## src/rtl/usb_desc_pkg.sv

```systemverilog
// Shared descriptor-ROM definitions: reader FSM states, descriptor types and ROM layout.
package usb_desc_pkg;

  typedef enum logic [2:0] {
    IDLE,
    ADDR,
    DATA,
    HOLD,
    ZLP,
    WAIT_HS,
    DONE
  } state_t;

  localparam logic [7:0] DESC_TYPE_DEVICE        = 8'd1;
  localparam logic [7:0] DESC_TYPE_CONFIGURATION = 8'd2;

  localparam int DEVICE_DESC_BASE = 0;
  localparam int DEVICE_DESC_LEN  = 18;
  localparam int CONFIG_DESC_BASE = 18;
  localparam int CONFIG_DESC_LEN  = 16;

  localparam int DEFAULT_MAX_PKT = 8;

  function automatic logic [15:0] min16(input logic [15:0] a, input logic [15:0] b);
    return (a < b) ? a : b;
  endfunction

endpackage

```

## src/rtl/descriptor_reader.sv

```systemverilog
// Streams a descriptor from a 1-cycle ROM in MAX_PKT chunks; 3 cycles/byte min (ADDR, DATA, HOLD).
// Byte held in HOLD until tx_ready; each packet waits for ack (advance) or retry (resend).
module descriptor_reader
  import usb_desc_pkg::*;
#(
  parameter int MAX_PKT = DEFAULT_MAX_PKT,
  parameter int ADDR_W  = 10
) (
  input  logic              clk,
  input  logic              rst_n,
  input  logic              req_valid,
  output logic              req_ready,
  input  logic [ADDR_W-1:0] req_base,
  input  logic [15:0]       req_desc_len,
  input  logic [15:0]       req_wlength,
  input  logic              abort,
  output logic [ADDR_W-1:0] rom_addr,
  input  logic [7:0]        rom_data,
  output logic              tx_valid,
  output logic [7:0]        tx_data,
  output logic              tx_last,
  output logic              tx_zlp,
  input  logic              tx_ready,
  input  logic              pkt_ack,
  input  logic              pkt_retry,
  output logic              busy,
  output logic              done
);

  state_t            state_q, state_d;
  logic [ADDR_W-1:0] base_q, base_d;
  logic [ADDR_W-1:0] rom_addr_q, rom_addr_d;
  logic [15:0]       total_q, total_d;
  logic [15:0]       offset_q, offset_d;
  logic [15:0]       pkt_start_q, pkt_start_d;
  logic              zlp_needed_q, zlp_needed_d;
  logic [7:0]        tx_data_q, tx_data_d;

  logic [15:0]       req_total, pkt_len, pkt_end;
  logic [ADDR_W-1:0] addr_cur;
  logic              byte_last, was_zlp;

  always_comb begin
    req_total = min16(req_desc_len, req_wlength);
    pkt_len   = min16(16'(MAX_PKT), total_q - pkt_start_q);
    pkt_end   = pkt_start_q + pkt_len;
    byte_last = (offset_q - pkt_start_q) == (pkt_len - 16'd1);
    // A packet starting at the end of the data can only be the ZLP.
    was_zlp   = (pkt_start_q == total_q);
    addr_cur  = base_q + offset_q[ADDR_W-1:0];
  end

  always_comb begin
    state_d      = state_q;
    base_d       = base_q;
    rom_addr_d   = rom_addr_q;
    total_d      = total_q;
    offset_d     = offset_q;
    pkt_start_d  = pkt_start_q;
    zlp_needed_d = zlp_needed_q;
    tx_data_d    = tx_data_q;
    case (state_q)
      IDLE: begin
        if (req_valid) begin
          base_d       = req_base;
          total_d      = req_total;
          zlp_needed_d = (req_total != 16'd0) && (req_total < req_wlength) &&
                         ((req_total % 16'(MAX_PKT)) == 16'd0);
          offset_d     = 16'd0;
          pkt_start_d  = 16'd0;
          state_d      = (req_total == 16'd0) ? DONE : ADDR;
        end
      end
      ADDR: begin
        rom_addr_d = addr_cur;
        state_d    = DATA;
      end
      DATA: begin
        tx_data_d = rom_data;
        state_d   = HOLD;
      end
      HOLD: begin
        if (tx_ready) begin
          if (byte_last) begin
            state_d = WAIT_HS;
          end else begin
            offset_d = offset_q + 16'd1;
            state_d  = ADDR;
          end
        end
      end
      ZLP: begin
        if (tx_ready) state_d = WAIT_HS;
      end
      WAIT_HS: begin
        if (pkt_ack) begin
          pkt_start_d = pkt_end;
          offset_d    = pkt_end;
          if (was_zlp)                 state_d = DONE;
          else if (pkt_end == total_q) state_d = zlp_needed_q ? ZLP : DONE;
          else                         state_d = ADDR;
        end else if (pkt_retry) begin
          offset_d = pkt_start_q;
          state_d  = was_zlp ? ZLP : ADDR;
        end
      end
      DONE:    state_d = IDLE;
      default: state_d = IDLE;
    endcase
    if (abort) begin
      state_d   = IDLE;
      tx_data_d = 8'd0;
    end
  end

  always_ff @(posedge clk) begin
    if (!rst_n) begin
      state_q      <= IDLE;
      base_q       <= '0;
      rom_addr_q   <= '0;
      total_q      <= 16'd0;
      offset_q     <= 16'd0;
      pkt_start_q  <= 16'd0;
      zlp_needed_q <= 1'b0;
      tx_data_q    <= 8'd0;
    end else begin
      state_q      <= state_d;
      base_q       <= base_d;
      rom_addr_q   <= rom_addr_d;
      total_q      <= total_d;
      offset_q     <= offset_d;
      pkt_start_q  <= pkt_start_d;
      zlp_needed_q <= zlp_needed_d;
      tx_data_q    <= tx_data_d;
    end
  end

  // Address is presented combinationally in ADDR so the ROM returns data during DATA.
  assign rom_addr  = (state_q == ADDR) ? addr_cur : rom_addr_q;
  assign req_ready = (state_q == IDLE);
  assign busy      = (state_q != IDLE);
  assign tx_valid  = (state_q == HOLD);
  assign tx_data   = tx_data_q;
  assign tx_last   = ((state_q == HOLD) && byte_last) || (state_q == ZLP);
  assign tx_zlp    = (state_q == ZLP);
  assign done      = (state_q == DONE);

endmodule

```

## config.mk

```make
export PLATFORM = asap7
export DESIGN_NAME = descriptor_reader
export DESIGN_NICKNAME = d
export VERILOG_FILES = /design/src/rtl/usb_desc_pkg.sv /design/src/rtl/descriptor_reader.sv
export SDC_FILE = /design/constraint.sdc
export NUM_CORES = 1
export LEC_CHECK = 0
export ABC_AREA = 1
export BUFFER_PORTS_ARGS = -buffer_cell BUFx4_ASAP7_75t_R
export CORE_MARGIN = 1
export CORE_UTILIZATION = 45
export CORNER = TC
export CTS_CLUSTER_SIZE = 30
export DETAILED_ROUTE_END_ITERATION = 12
export GPL_ROUTABILITY_DRIVEN = 1
export PLACE_DENSITY_LB_ADDON = 0.15
export REMOVE_ABC_BUFFERS = 1
export SLEW_MARGIN = 30
export SYNTH_ARGS = -nofsm -noshare
export SYNTH_HDL_FRONTEND = slang
export SYNTH_SLANG_ARGS = --single-unit
```

## constraint.sdc

```tcl
# times in ps, capacitances in fF
create_clock -name clk -period 760 [get_ports clk]
set_clock_uncertainty 15 [all_clocks]
set_input_delay 152 -clock clk [delete_from_list [all_inputs] [get_ports clk]]
set_output_delay 152 -clock clk [all_outputs]
set_load 10 [all_outputs]
```

### After elaboration in Yosys (flattened, before gate mapping)

Index checks and enable logic that the tools add are counted.

* register bits after elaboration: 80
* output and inout port bits: 24
* word-level logic and storage cells: 72

* add/subtract/negate cells: 6
* order comparisons: 3
* equal/unequal tests: 15
* mux-type cells: 23
* bitwise logic cells: 1
* reductions and logical operators: 16

Operators with widths (count)
* $mux 16: 8
* $eq 16x16->1: 3
* $pmux 16 s3: 1
* $logic_not 16->1: 2
* $lt 16x16->1: 2
* $pmux 16 s2: 1
* $sub 16x16->16: 2
* $mux 3: 10
* $pmux 3 s6: 1
* $add 16x1->16 const B: 1
* $add 16x16->16: 1
* $lt 4x16->1 const A: 1
* $reduce_bool 16->1: 1
* $sub 16x1->16 const B: 1
* $add 10x10->10: 1
* $mux 10: 1
* $eq 3x3->1 const B: 3
* $eq 3x2->1 const B: 2
* $ne 2x2->1 const B: 3
* $reduce_bool 3->1: 2
* $reduce_and 5->1: 1
* $ne 2x1->1 const B: 2
* $reduce_and 4->1: 1
* $eq 3x1->1 const B: 1
* other kinds (10): 12

### Depth between registers and ports, before layout

Gate-level depths: netlist of the first run.

* depth after elaboration: 9
* gate-level depth with buffers: 25

### Worst setup path before layout of the first run

OpenSTA, ideal clock, no wires.

* kind: reg2out
* from: register pkt_start_q[0]
* to: output port tx_last
* arrival: 508.2 ps
* slack: 84.8 ps
* cell stages (with the launch flop): 23
* path buffers: 1
* path through: DFFHQNx1 INVx2 NAND2x1 FAx1 INVx1 NAND2x1 AOI21x1 NAND2x1 NAND2x1 XOR2x2 INVx1 OAI21x1 NOR2x2 NAND3x2 BUFx6f OAI21x1 NAND2x1 NOR2x1 NAND2x1 NOR3x1 NAND2x1 AND2x2 INVx1

* longest elaborated chain between the ends: 7
* elaborated cells between the ends (all ways): 8
* those cells by class: add/sub: 3; order compare: 1; eq/ne: 1; mux: 1; reduce/logical: 2

RTL lines
* start: declaration: RTL line descriptor_reader.sv:35 `logic [15:0] pkt_start_q, pkt_start_d;`
* start signal: assignment: RTL line descriptor_reader.sv:132 `pkt_start_q <= pkt_start_d;`
* $sub 16x16->16: RTL line descriptor_reader.sv:45 `pkt_len = min16(16'(MAX_PKT), total_q - pkt_start_q);`
* $lt 4x16->1: RTL line usb_desc_pkg.sv:25 `return (a < b) ? a : b;`
* $mux 16: RTL line usb_desc_pkg.sv:25
* $sub 16x1->16: RTL line descriptor_reader.sv:47 `byte_last = (offset_q - pkt_start_q) == (pkt_len - 16'd1);`
* $eq 16x16->1 *: RTL line descriptor_reader.sv:47
* $logic_and 1x1->1 *: RTL line descriptor_reader.sv:144 `assign tx_last = ((state_q == HOLD) && byte_last) || (state_q == ZLP);`
* $logic_or 1x1->1 *: RTL line descriptor_reader.sv:144
* end: declaration: RTL line descriptor_reader.sv:21 `output logic tx_last,`

Every way passes the cells marked *; elsewhere a longest branch is shown, timed or not.

### Worst setup path in the final report of the first run

Ends and elaborated chain as after synthesis.

==> Implementation_results.wiki, run 1 <==
{| class="wikitable"
! Metric !! Value
|-
| Amount of wire on M3 after detailed routing || 1280 um
|-
| Total number of vias || 8800
|-
| Tightest slew margin relative to the limit || 0.478
|-
| Kind of start point of the critical path || flop
|-
| Startpoint of the most critical register-to-register path || pkt_start_q[0]
|-
| Number of antenna repair diodes || 0
|-
| Worst-path maximum fanout || 6
|-
| Post-Layout Inst Area || 135 sq um
|-
| Count of placed standard cells including taps || 1251
|-
| Slowest-stage cell, CP || DFFHQNx1_ASAP7_75t_R
|-
| Cell count after synthesis || 1080
|-
| Run status || finished, final reports clean
|-
| Hold path startpoint || rom_addr_q[5]
|-
| Top post-synthesis cells by count || INVx1_ASAP7_75t_R (151), NAND2x1_ASAP7_75t_R (141), NOR2x1_ASAP7_75t_R (113), AOI21x1_ASAP7_75t_R (99), DFFHQNx1_ASAP7_75t_R (80)
|-
| Proportion of layout cells with a drive suffix above 1 || 0.299
|-
| Worst stage delay on the critical path || 61 ps
|-
| Required time reported for the critical path endpoint || 593 ps
|-
| Overflow left after global routing || 0
|-
| Pin count of the biggest net entering global routing || 41
|-
| Ordered list of cells on the worst path || INVx2 > NAND2x2 > FAx1 > BUFx3 > XOR2x2 > INVx2 > AND2x4 > OAI21x1 > NOR2x1 > NAND2x2 > NOR2x2 > NAND3x2 > NOR2x1 > AO21x1 > NAND3x1 > NOR3x1 > NAND2x1 > AND2x2 > INVx1 > BUFx4
|-
| Longest Clk Path Bufs || 2
|-
| Routed wire length || 2690 um
|-
| M2 wire length || 1170 um
|-
| Clock buffer count from CTS || 9
|-
| Number of endpoints with negative hold slack in the final report || 0
|-
| Achievable Freq || 1340 MHz
|-
| Cell type contributing the most total cell area after synthesis || DFFHQNx1_ASAP7_75t_R
|-
| Pre-Repair DR Iteration Count || 4
|-
| Post-DRT Antenna Nets || 0
|-
| Actual transition at the worst max-transition pin || 167 ps
|-
| TritonCTS Sinks || 80
|-
| Min cycle time layout || 743 ps
|-
| M4 wire len || 202 um
|-
| Uppermost routed layer || M5
|-
| R2R Path End || offset_q[10]
|-
| Post-route non-filler standard cell count || 1273
|-
| Reported max-cap violation count || 0
|-
| Share of flip-flops with an asynchronous set or reset || 0
|-
| Vias per cell || 6.91
|-
| Initial DRC Count || 144
|-
| Initial core utilization || 0.454
|-
| Peak supply drop || 1.85 mV
|-
| Total global-route track usage || 0.0960
|-
| Netlist Area Pre-Place || 124 sq um
|-
| Placed standard-cell area || 131 sq um
|-
| Final count of negative-setup-slack endpoints || 0
|-
| Clock tree root buffer cell || BUFx4_ASAP7_75t_R
|-
| Detailed-route DRC error count || 0
|-
| Final Util || 0.494
|-
| Die Footprint || 345 sq um
|-
| Crit Path Class || reg -> out
|-
| Post-synthesis cell type count || 45
|-
| Worst-case register-to-register setup slack || 157 ps
|-
| Power per Cell Area || 3870 nW/um^2
|-
| Vias in the first global route || 8132
|-
| Dpl hpwl || 2210 um
|-
| Fraction of the cycle the final worst path needs || 0.978
|-
| Setup repair after global routing missed its margin || yes
|-
| R2R depth || 23
|-
| Synthesized area per cell || 0.114 sq um
|-
| Total core area || 272 sq um
|-
| Sort of element at the end of the critical path || output port
|-
| Number of warnings reported in the yosys synthesis log || 1
|-
| Hold Crit Class || reg -> reg
|-
| Hold buffer count at cts || 0
|-
| Growth of design area from synthesis to finish || 8.89%
|-
| Footprint of the flip-flops and latches || 23.4 sq um
|-
| RD Place Congestion || 0.575
|-
| Average wire per cell in the routed design || 2.11 um
|-
| First-pass GRT wire length || 4210 um
|-
| Vertical extent of the die || 18.6 um
|-
| Fin. max-slew vios || 0
|-
| Number of nets in the layout || 1210
|-
| Fillcell total || 1543
|-
| Top-area cell type share of the netlist area || 0.189
|-
| Leak pwr || 120 nW
|-
| Multi-input gate area || 87.7 sq um
|-
| Cell row count || 61
|-
| CTS tree || done
|-
| Total power || 0.521 mW
|-
| Arrival time of the worst setup path || 577 ps
|-
| H-Tree Level Count || 3
|-
| Quantity of I/O buffers inserted on ports || 80
|-
| Die outline width || 18.6 um
|-
| Number of register bits inferred by synthesis || 80
|-
| Hold EP || rom_addr_q[5]
|-
| Leading post-synthesis cells by cell area || DFFHQNx1_ASAP7_75t_R (19%), NAND2x1_ASAP7_75t_R (10%), AOI21x1_ASAP7_75t_R (9.3%)
|-
| Hold WS || 51.7 ps
|-
| I/O pins || 81
|-
| Most used flip-flop cell after synthesis || DFFHQNx1_ASAP7_75t_R
|-
| Proportion of synthesized chip area in sequential cells || 0.189
|-
| Clock input transition at the sequential cells of the worst setup and hold paths || 30 ps
|-
| Worst-Skew Late Latency || 67 ps
|-
| Most common cell in the synthesized netlist || INVx1_ASAP7_75t_R
|-
| Worst hold path cell count || 2
|}
-- cells by family after synthesis --
group	Yosys count	synth area share
compound gates	316	0.286
xor+xnor	82	0.108
fa+ha+maj	10	0.0142
buf+inv	207	0.102
flops	80	0.189
simple gates	385	0.302
-- metrics by stage --
| step | TNS (ps) | setup WS [ps] |
|---|---|---|
| floorplan | 0 | 71.1 |
| global placement | 0 | 43.2 |
| detailed placement | 0 | 38.1 |
| CTS | 0 | 3.80 |
| global route | -9.85 | -9.85 |
| finish | 0 | 16.5 |
-- layout by cell type, fill, tap and decap left out, drive strengths merged, types with 2 or more instances in the layout --
| master | count |
|---|---|
| BUF | 108 |
| AND3 | 21 |
| FA | 6 |
| AOI21 | 99 |
| INV | 169 |
| OR4 | 2 |
| XOR2 | 57 |
| OA21 | 51 |
| AND4 | 2 |
| DFFHQN | 80 |
| OAI21 | 72 |
| NOR2 | 122 |
| NOR3 | 10 |
| OA211 | 8 |
| XNOR2 | 25 |
| AOI22 | 5 |
| AO22 | 3 |
| OR3 | 9 |
| AOI211 | 2 |
| MAJ | 4 |
| NAND2 | 150 |
| AO21 | 54 |
| OR2 | 7 |
| NAND3 | 17 |
| AO221 | 3 |
| AND2 | 43 |
| OAI22 | 5 |
| AO32 | 12 |
-- where the power goes --
part | internal [mW] | switching [mW]
Combinational | 0.109 | 0.161
Clock | 0.0504 | 0.0501
Sequential | 0.138 | 0.0113
-- timing repair --
item,in CTS,in global routing
endpoints found under the setup margin,1,2
setup buffers,7,0
resized for setup,1,8
pin swaps,3,2
-- layer usage --
| metal | up-vias | GRT usage |
|---|---|---|
| M1 | 3587 | - |
| M2 | 4808 | 0.241 |
| M3 | 365 | 0.190 |
| M4 | 40 | 0.0194 |
| M5 | 0 | 0.0166 |
| M6 | 0 | 0 |
| M7 | - | 0 |
-- worst max path at each step --
stage	start	end	slack, ps	depth (start not counted)
2_1_floorplan	pkt_start_q[0]	tx_last	71	20
5_1_grt	pkt_start_q[0]	tx_last	-10	20
3_3_place_gp	pkt_start_q[0]	tx_last	43	21
4_1_cts	pkt_start_q[0]	tx_last	4	22
3_5_place_dp	pkt_start_q[0]	tx_last	38	21
6_report	pkt_start_q[0]	tx_last	17	20
-- registers in the layout, summed over array words and instances, names as in the netlist --
signal and flops:
rom_addr_q 10, base_q 10, total_q 16, offset_q 16, pkt_start_q 16, state_q 3
tx_data 8, zlp_needed_q 1
-- layout make-up --
class                   instances  area share
well taps                     122      0.0264
clock inverters                 4     0.00423
multi-input cells             793       0.652
repair buffers                 97      0.0726
inverters                     166      0.0576
clock buffers                  11      0.0133
flip-flops and latches         80       0.174
-- worst max-delay path: cells and delay by family (launching register included) --
| kind | cells | cell delay [ps] |
|---|---|---|
| adders and majority gates | 1 | 30 |
| AOI/OAI and AO/OA | 2 | 44 |
| DFF | 1 | 61 |
| xor gates and xnor gates | 1 | 42 |
| and+or+nand+nor | 11 | 223 |
| buffers and inverters | 5 | 107 |
No activity file was read; power rests on OpenSTA's default activity.
==> inputs of run 2 (changes only) <==
--- a/config.mk
+++ b/config.mk
@@ -5,7 +5,6 @@
 export SDC_FILE = /design/constraint.sdc
 export NUM_CORES = 1
 export LEC_CHECK = 0
-export ABC_AREA = 1
 export BUFFER_PORTS_ARGS = -buffer_cell BUFx4_ASAP7_75t_R
 export CORE_MARGIN = 1
 export CORE_UTILIZATION = 45
==> run 2 against run 1 <==
Effect of this change: synthesized cell count is 17% lower; maximum frequency is 1.2% lower; sequential share of layout area is 1.9 points higher.
==> Implementation_results.wiki, run 2 <==
{| class="wikitable"
! Metric !! Value
|-
| Run status || finished, final reports clean (unchanged)
|-
| Growth of design area from synthesis to finish || 10.3% (was 8.89%)
|-
| TritonCTS Sinks || 80 (unchanged)
|-
| Leading post-synthesis cells by cell area || DFFHQNx1_ASAP7_75t_R (21%), XNOR2x2_ASAP7_75t_R (11%), OA211x2_ASAP7_75t_R (6.3%) (was DFFHQNx1_ASAP7_75t_R (19%), NAND2x1_ASAP7_75t_R (10%), AOI21x1_ASAP7_75t_R (9.3%))
|-
| Vertical extent of the die || 17.6 um (was 18.6 um)
|-
| Post-DRT Antenna Nets || 0 (unchanged)
|-
| Hold path startpoint || rom_addr_q[1] (was rom_addr_q[5])
|-
| Pre-Repair DR Iteration Count || 4 (unchanged)
|-
| Setup TNS || 0 ps (unchanged)
|-
| Worst hold path cell count || 2 (unchanged)
|-
| Total global-route track usage || 0.100 (was 0.0960)
|-
| H-Tree Level Count || 3 (unchanged)
|-
| Overflow left after global routing || 0 (unchanged)
|-
| Pin count of the biggest net entering global routing || 66 (was 41)
|-
| Amount of wire on M3 after detailed routing || 1240 um (was 1280 um)
|-
| Vias per cell || 7.91 (was 6.91)
|-
| Tightest slew margin relative to the limit || 0.506 (was 0.478)
|-
| R2R Path End || offset_q[8] (was offset_q[10])
|-
| Most common cell in the synthesized netlist || INVx1_ASAP7_75t_R (unchanged)
|-
| Clock buffer count from CTS || 9 (unchanged)
|-
| Worst-case register-to-register setup slack || 120 ps (was 157 ps)
|-
| Total number of vias || 8438 (was 8800)
|-
| Worst-path maximum fanout || 8 (was 6)
|-
| Die outline width || 17.6 um (was 18.6 um)
|-
| Number of nets in the layout || 1011 (was 1210)
|-
| Number of warnings reported in the yosys synthesis log || 1 (unchanged)
|-
| Setup repair after global routing missed its margin || yes (unchanged)
|-
| Cell row count || 57 (was 61)
|-
| Min cycle time layout || 753 ps (was 743 ps)
|-
| Number of register bits inferred by synthesis || 80 (unchanged)
|-
| Hold EP || rom_addr_q[1] (was rom_addr_q[5])
|-
| Arrival time of the worst setup path || 586 ps (was 577 ps)
|-
| Hold buffer count at cts || 0 (unchanged)
|-
| Crit Path Class || reg -> out (unchanged)
|-
| Leak pwr || 113 nW (was 120 nW)
|-
| Quantity of I/O buffers inserted on ports || 80 (unchanged)
|-
| Longest Clk Path Bufs || 2 (unchanged)
|-
| Kind of start point of the critical path || flop (unchanged)
|-
| Number of antenna repair diodes || 0 (unchanged)
|-
| Commonest non-fill, non-tap cell in the layout || BUFx4_ASAP7_75t_R (was INVx1_ASAP7_75t_R)
|-
| Top post-synthesis cells by count || INVx1_ASAP7_75t_R (86), DFFHQNx1_ASAP7_75t_R (80), AND2x2_ASAP7_75t_R (75), XNOR2x2_ASAP7_75t_R (72), NAND2x1_ASAP7_75t_R (70) (was INVx1_ASAP7_75t_R (151), NAND2x1_ASAP7_75t_R (141), NOR2x1_ASAP7_75t_R (113), AOI21x1_ASAP7_75t_R (99), DFFHQNx1_ASAP7_75t_R (80))
|-
| Total core area || 239 sq um (was 272 sq um)
|-
| Peak supply drop || 1.36 mV (was 1.85 mV)
|-
| Reported max-cap violation count || 0 (unchanged)
|-
| CTS tree || done (unchanged)
|-
| Post-synthesis cell type count || 47 (was 45)
|-
| Die Footprint || 310 sq um (was 345 sq um)
|-
| First-pass GRT wire length || 3950 um (was 4210 um)
|-
| Clock tree root buffer cell || BUFx4_ASAP7_75t_R (unchanged)
|-
| Achievable Freq || 1330 MHz (was 1340 MHz)
|-
| Required time reported for the critical path endpoint || 593 ps (about the same)
|-
| RD Place Congestion || 0.584 (was 0.575)
|-
| Clock input transition at the sequential cells of the worst setup and hold paths || 29 ps (was 30 ps)
|-
| Vias in the first global route || 7628 (was 8132)
|-
| Startpoint of the most critical register-to-register path || pkt_start_q[3] (was pkt_start_q[0])
|-
| Worst Slack Setup Final || 7.36 ps (was 16.5 ps)
|-
| Fraction of the cycle the final worst path needs || 0.990 (was 0.978)
|-
| Initial core utilization || 0.457 (was 0.454)
|-
| Synthesized area per cell || 0.122 sq um (was 0.114 sq um)
|-
| Most used flip-flop cell after synthesis || DFFHQNx1_ASAP7_75t_R (unchanged)
|-
| Final count of negative-setup-slack endpoints || 0 (unchanged)
|-
| Cell count after synthesis || 894 (was 1080)
|-
| Proportion of layout cells with a drive suffix above 1 || 0.481 (was 0.299)
|-
| Fin. max-slew vios || 0 (unchanged)
|-
| Worst-Skew Late Latency || 67 ps (about the same)
|-
| Netlist Area Pre-Place || 109 sq um (was 124 sq um)
|-
| Most used cells in the layout excluding fill and tap cells || BUFx4_ASAP7_75t_R (88), INVx1_ASAP7_75t_R (85), DFFHQNx1_ASAP7_75t_R (78), AND2x2_ASAP7_75t_R (74), XNOR2x2_ASAP7_75t_R (72) (was INVx1_ASAP7_75t_R (149), NAND2x1_ASAP7_75t_R (140), NOR2x1_ASAP7_75t_R (113), AOI21x1_ASAP7_75t_R (99), BUFx4_ASAP7_75t_R (89))
|-
| Fillcell total || 1321 (was 1543)
|-
| Routed wire length || 2580 um (was 2690 um)
|-
| Top-area cell type share of the netlist area || 0.213 (was 0.189)
|-
| Sort of element at the end of the critical path || output port (unchanged)
|-
| Initial DRC Count || 194 (was 144)
|-
| Hold Crit Class || reg -> reg (unchanged)
|-
| M2 wire length || 1090 um (was 1170 um)
|-
| Proportion of synthesized chip area in sequential cells || 0.213 (was 0.189)
|-
| I/O pins || 81 (unchanged)
|-
| Number of endpoints with negative hold slack in the final report || 0 (unchanged)
|-
| Dpl hpwl || 1900 um (was 2210 um)
|-
| Actual transition at the worst max-transition pin || 158 ps (was 167 ps)
|-
| R2R depth || 14 (was 23)
|-
| Largest registers || offset_q: 16 flops, pkt_start_q: 16 flops, total_q: 16 flops (unchanged)
|-
| Cell type contributing the most total cell area after synthesis || DFFHQNx1_ASAP7_75t_R (unchanged)
|-
| Share of flip-flops with an asynchronous set or reset || 0 (unchanged)
|-
| Worst-case setup slack after placement || 38.0 ps (was 38.1 ps)
|-
| Power per Cell Area || 3940 nW/um^2 (was 3870 nW/um^2)
|-
| Average wire per cell in the routed design || 2.42 um (was 2.11 um)
|-
| M4 wire len || 180 um (was 202 um)
|-
| Detailed-route DRC error count || 0 (unchanged)
|}
==> run 2: how the worst max path moves through the flow <==
stage / slack [ps] / end / cells past startpoint / start
floorplan: -19 / tx_last / 14 / pkt_start_q[0]
global placement: 43 / tx_last / 15 / pkt_start_q[0]
detailed placement: 38 / tx_last / 15 / pkt_start_q[0]
CTS: 0.5 / tx_last / 17 / pkt_start_q[0]
global route: -11 / tx_last / 15 / pkt_start_q[0]
finish: 7 / tx_last / 13 / pkt_start_q[3]
==> run 2: logic make-up (layout without fill, tap and decap cells) <==
logic type | Yosys count | count (layout) | share of synthesized area
simple gates | 266 | 266 | 0.225
buf+inv | 152 | 211 | 0.0825
flops | 80 | 80 | 0.213
compound gates | 264 | 264 | 0.291
fa+ha+maj | 34 | 34 | 0.0448
xor+xnor | 98 | 98 | 0.144
==> run 2: layout make-up <==
cell class                 instances  area, sq um  area share
multi-input combinational        662         77.3       0.640
sequential                        80         23.4       0.193
timing repair buffer             104         10.4      0.0859
inverter                          91         4.18      0.0347
tap                              114         3.32      0.0275
clock buffer                      12         1.87      0.0155
clock inverter                     4        0.365     0.00302
==> run 2: critical path: stages, from the launching register on <==
cell                  delay (ps)
DFFHQNx2_ASAP7_75t_R          84
BUFx3_ASAP7_75t_R             36
AO22x1_ASAP7_75t_R            31
AO21x1_ASAP7_75t_R            23
OA211x2_ASAP7_75t_R           45
AND4x1_ASAP7_75t_R            22
OR4x1_ASAP7_75t_R             48
AO21x1_ASAP7_75t_R            29
XNOR2x2_ASAP7_75t_R           29
OR5x1_ASAP7_75t_R             40
OR5x1_ASAP7_75t_R             53
AOI211x1_ASAP7_75t_R          24
OR2x2_ASAP7_75t_R             28
BUFx6f_ASAP7_75t_R            23
==> run 2: routing by layer <==
layer  vias up  global-route usage  part of all wire
M2        4728               0.250              0.42
M5           2              0.0234             0.029
M3         382               0.198              0.48
M1        3249                   -                 -
M6           0                   0                 0
M4          77              0.0174             0.070
M7           -                   0                 0
==> run 2: power by group <==
group	switching [mW]	internal, mW	leakage [nW]
registers	0.0128	0.139	17.9
clock network	0.0510	0.0516	3.01
logic	0.106	0.115	92.4
total	0.170	0.306	113
==> run 2: timing repair <==
action                     4_1_cts  5_1_grt
setup buffers                    5        0
resized for setup                7        4
setup endpoints to repair        1        1
pin swaps                        9        8
==> run 2: per-stage QoR <==
stage | utilization | hold slack (ps) | cell area [sq um] | std cells | total power, mW
floorplan | - | 60.6 | 105 | 833 | 0.338
global placement | 0.492 | 52.2 | 118 | 1046 | 0.378
detailed placement | 0.492 | 52.7 | 118 | 1046 | 0.377
CTS | 0.504 | 52.3 | 121 | 1067 | 0.477
global route | 0.504 | 53.9 | 121 | 1067 | 0.491
finish | 0.504 | 51.8 | 121 | 1067 | 0.476
==> inputs of run 3 (changes only) <==
--- a/config.mk
+++ b/config.mk
@@ -5,7 +5,7 @@
 export SDC_FILE = /design/constraint.sdc
 export NUM_CORES = 1
 export LEC_CHECK = 0
-export BUFFER_PORTS_ARGS = -buffer_cell BUFx4_ASAP7_75t_R
+export BUFFER_PORTS_ARGS = -buffer_cell BUFx2_ASAP7_75t_R
 export CORE_MARGIN = 1
 export CORE_UTILIZATION = 45
 export CORNER = TC
@@ -13,7 +13,6 @@
 export DETAILED_ROUTE_END_ITERATION = 12
 export GPL_ROUTABILITY_DRIVEN = 1
 export PLACE_DENSITY_LB_ADDON = 0.15
-export REMOVE_ABC_BUFFERS = 1
 export SLEW_MARGIN = 30
 export SYNTH_ARGS = -nofsm -noshare
 export SYNTH_HDL_FRONTEND = slang
==> run 3 against run 2 <==
Effect of this change: the run now ends with setup timing unresolved; clock power is 20% lower; register-to-register slack got worse by 12 ps; combinational power about the same; total power is 5.3% lower.
==> Implementation_results.wiki, run 3 (synthesized netlist as in run 2, its figures left out) <==
{| class="wikitable"
! Metric !! Value
|-
| Run status || complete, but fails checks (was finished, final reports clean)
|-
| Violated checks || setup timing
|-
| Worst-path maximum fanout || 8 (unchanged)
|-
| Number of nets produced by synthesis || 957
|-
| First-pass GRT wire length || 3910 um (was 3950 um)
|-
| Arrival time of the worst setup path || 597 ps (was 586 ps)
|-
| Total number of vias || 8336 (was 8438)
|-
| Placed standard-cell area || 116 sq um (was 118 sq um)
|-
| Sort of element at the end of the critical path || output port (unchanged)
|-
| Clock buffer count from CTS || 9 (unchanged)
|-
| Pin count of the biggest net entering global routing || 66 (unchanged)
|-
| Routed wire length || 2530 um (was 2580 um)
|-
| TritonCTS Sinks || 80 (unchanged)
|-
| Commonest non-fill, non-tap cell in the layout || INVx1_ASAP7_75t_R (was BUFx4_ASAP7_75t_R)
|-
| Fillcell total || 1343 (was 1321)
|-
| Worst-Skew Late Latency || 70 ps (was 67 ps)
|-
| Count of placed standard cells including taps || 1049 (was 1046)
|-
| Number of nets in the layout || 1017 (was 1011)
|-
| Die outline width || 17.6 um (unchanged)
|-
| Min cycle time layout || 764 ps (was 753 ps)
|-
| Initial core utilization || 0.457 (unchanged)
|-
| Die Footprint || 310 sq um (unchanged)
|-
| Vias per cell || 7.77 (was 7.91)
|-
| Crit Path Class || reg -> out (unchanged)
|-
| Final Util || 0.499 (was 0.504)
|-
| Proportion of layout cells with a drive suffix above 1 || 0.482 (was 0.481)
|-
| Longest Clk Path Bufs || 2 (unchanged)
|-
| Number of antenna repair diodes || 0 (unchanged)
|-
| Post-DRT Antenna Nets || 0 (unchanged)
|-
| Clock input transition at the sequential cells of the worst setup and hold paths || 33 ps (was 29 ps)
|-
| Required time reported for the critical path endpoint || 593 ps (about the same)
|-
| Tightest slew margin relative to the limit || 0.432 (was 0.506)
|-
| CTS tree || done (unchanged)
|-
| Vias in the first global route || 7650 (was 7628)
|-
| Quantity of I/O buffers inserted on ports || 80 (unchanged)
|-
| Vertical extent of the die || 17.6 um (unchanged)
|-
| Leak pwr || 109 nW (was 113 nW)
|-
| Total core area || 239 sq um (unchanged)
|-
| Actual transition at the worst max-transition pin || 182 ps (was 158 ps)
|-
| Largest registers || offset_q: 16 flops, pkt_start_q: 16 flops, total_q: 16 flops (unchanged)
|-
| Peak supply drop || 1.35 mV (was 1.36 mV)
|-
| Worst Slack Setup Final || -3.97 ps (was 7.36 ps)
|-
| Growth of design area from synthesis to finish || 9.18% (was 10.3%)
|-
| Kind of start point of the critical path || flop (unchanged)
|-
| I/O pins || 81 (unchanged)
|-
| H-Tree Level Count || 3 (unchanged)
|-
| Reported max-cap violation count || 0 (unchanged)
|-
| Setup repair after global routing missed its margin || yes (unchanged)
|-
| Number of endpoints with negative hold slack in the final report || 0 (unchanged)
|-
| Detailed-route DRC error count || 0 (unchanged)
|-
| Hold WS || 51.1 ps (was 51.8 ps)
|-
| Multi-input gate area || 77.3 sq um (unchanged)
|-
| Initial DRC Count || 206 (was 194)
|-
| Overflow left after global routing || 0 (unchanged)
|-
| Fraction of the cycle the final worst path needs || 1.01 (was 0.990)
|-
| Hold Crit Class || reg -> reg (unchanged)
|-
| Cell row count || 57 (unchanged)
|-
| Clock tree root buffer cell || BUFx4_ASAP7_75t_R (unchanged)
|-
| Final count of negative-setup-slack endpoints || 1 (was 0)
|-
| Dpl hpwl || 1920 um (was 1900 um)
|-
| Average wire per cell in the routed design || 2.36 um (was 2.42 um)
|-
| RD Place Congestion || 0.606 (was 0.584)
|-
| Fin. max-slew vios || 0 (unchanged)
|-
| Total global-route track usage || 0.0998 (was 0.100)
|-
| Footprint of the flip-flops and latches || 23.3 sq um (was 23.4 sq um)
|-
| Achievable Freq || 1310 MHz (was 1330 MHz)
|-
| Most used cells in the layout excluding fill and tap cells || INVx1_ASAP7_75t_R (85), DFFHQNx1_ASAP7_75t_R (80), BUFx2_ASAP7_75t_R (79), AND2x2_ASAP7_75t_R (74), XNOR2x2_ASAP7_75t_R (72) (was BUFx4_ASAP7_75t_R (88), INVx1_ASAP7_75t_R (85), DFFHQNx1_ASAP7_75t_R (78), AND2x2_ASAP7_75t_R (74), XNOR2x2_ASAP7_75t_R (72))
|-
| Post-Layout Inst Area || 119 sq um (was 121 sq um)
|-
| Setup TNS || -3.97 ps (was 0 ps)
|-
| Power per Cell Area || 3770 nW/um^2 (was 3940 nW/um^2)
|-
| Post-route non-filler standard cell count || 1073 (was 1067)
|-
| Pre-Repair DR Iteration Count || 4 (unchanged)
|}
==> run 3: final cells by class <==
class / instances / area share
Multi-Input combinational cell: 662 / 0.647
Sequential cell: 80 / 0.195
Timing Repair Buffer: 110 / 0.0743
Inverter: 91 / 0.0350
Tap cell: 114 / 0.0278
Clock inverter: 7 / 0.0132
Clock buffer: 9 / 0.00769
==> run 3: through the flow <==
step / total power, mW / setup slack (ps)
after floorplan: 0.346 / 34.6
after global placement: 0.372 / 36.5
after detailed placement: 0.371 / 30.7
after CTS: 0.452 / -4.48
after global routing: 0.466 / -17.9
final: 0.451 / -3.97
==> run 3: what timing repair did <==
action	4_1_cts	5_1_grt
hold buffers	0	0
pin swaps	9	9
gates resized for setup	9	1
setup endpoints to repair	1	1
setup buffers	5	1
cloned	0	0
==> run 3: worst paths after layout <==
kind	startpoint	to	slack, ps	cells after the start
max	pkt_start_q[3]	tx_last	-4	13
min	rom_addr_q[2]	rom_addr_q[2]	51	2
max reg2reg	pkt_start_q[3]	offset_q[5]	108	14
min reg2reg	rom_addr_q[2]	rom_addr_q[2]	51	2
==> run 3: routing by layer <==
| metal | track usage | vias to the layer above | share of wire | routed length [um] |
|---|---|---|---|---|
| M7 | 0 | - | 0 | 0 |
| M6 | 0 | 0 | 0 | 0 |
| M5 | 0.0196 | 0 | 0.019 | 48 |
| M4 | 0.0259 | 61 | 0.075 | 190 |
| M3 | 0.196 | 395 | 0.47 | 1190 |
| M2 | 0.245 | 4619 | 0.43 | 1090 |
| M1 | - | 3261 | - | - |
==> run 3: report_power, final <==
part / internal, mW / switching (mW)
Clock: 0.0277 / 0.0547
Combinational: 0.111 / 0.107
Sequential: 0.139 / 0.0117
Total: 0.278 / 0.173
==> run 3: critical path: stages, from the launching register on <==
cell	delay [ps]
DFFHQNx1_ASAP7_75t_R	87
BUFx3_ASAP7_75t_R	40
AO22x1_ASAP7_75t_R	31
AO21x1_ASAP7_75t_R	22
OA211x2_ASAP7_75t_R	45
AND4x1_ASAP7_75t_R	22
OR4x1_ASAP7_75t_R	47
AO21x1_ASAP7_75t_R	29
XNOR2x2_ASAP7_75t_R	29
OR5x1_ASAP7_75t_R	40
OR5x1_ASAP7_75t_R	51
AOI211x1_ASAP7_75t_R	28
OR2x2_ASAP7_75t_R	31
BUFx6f_ASAP7_75t_R	23
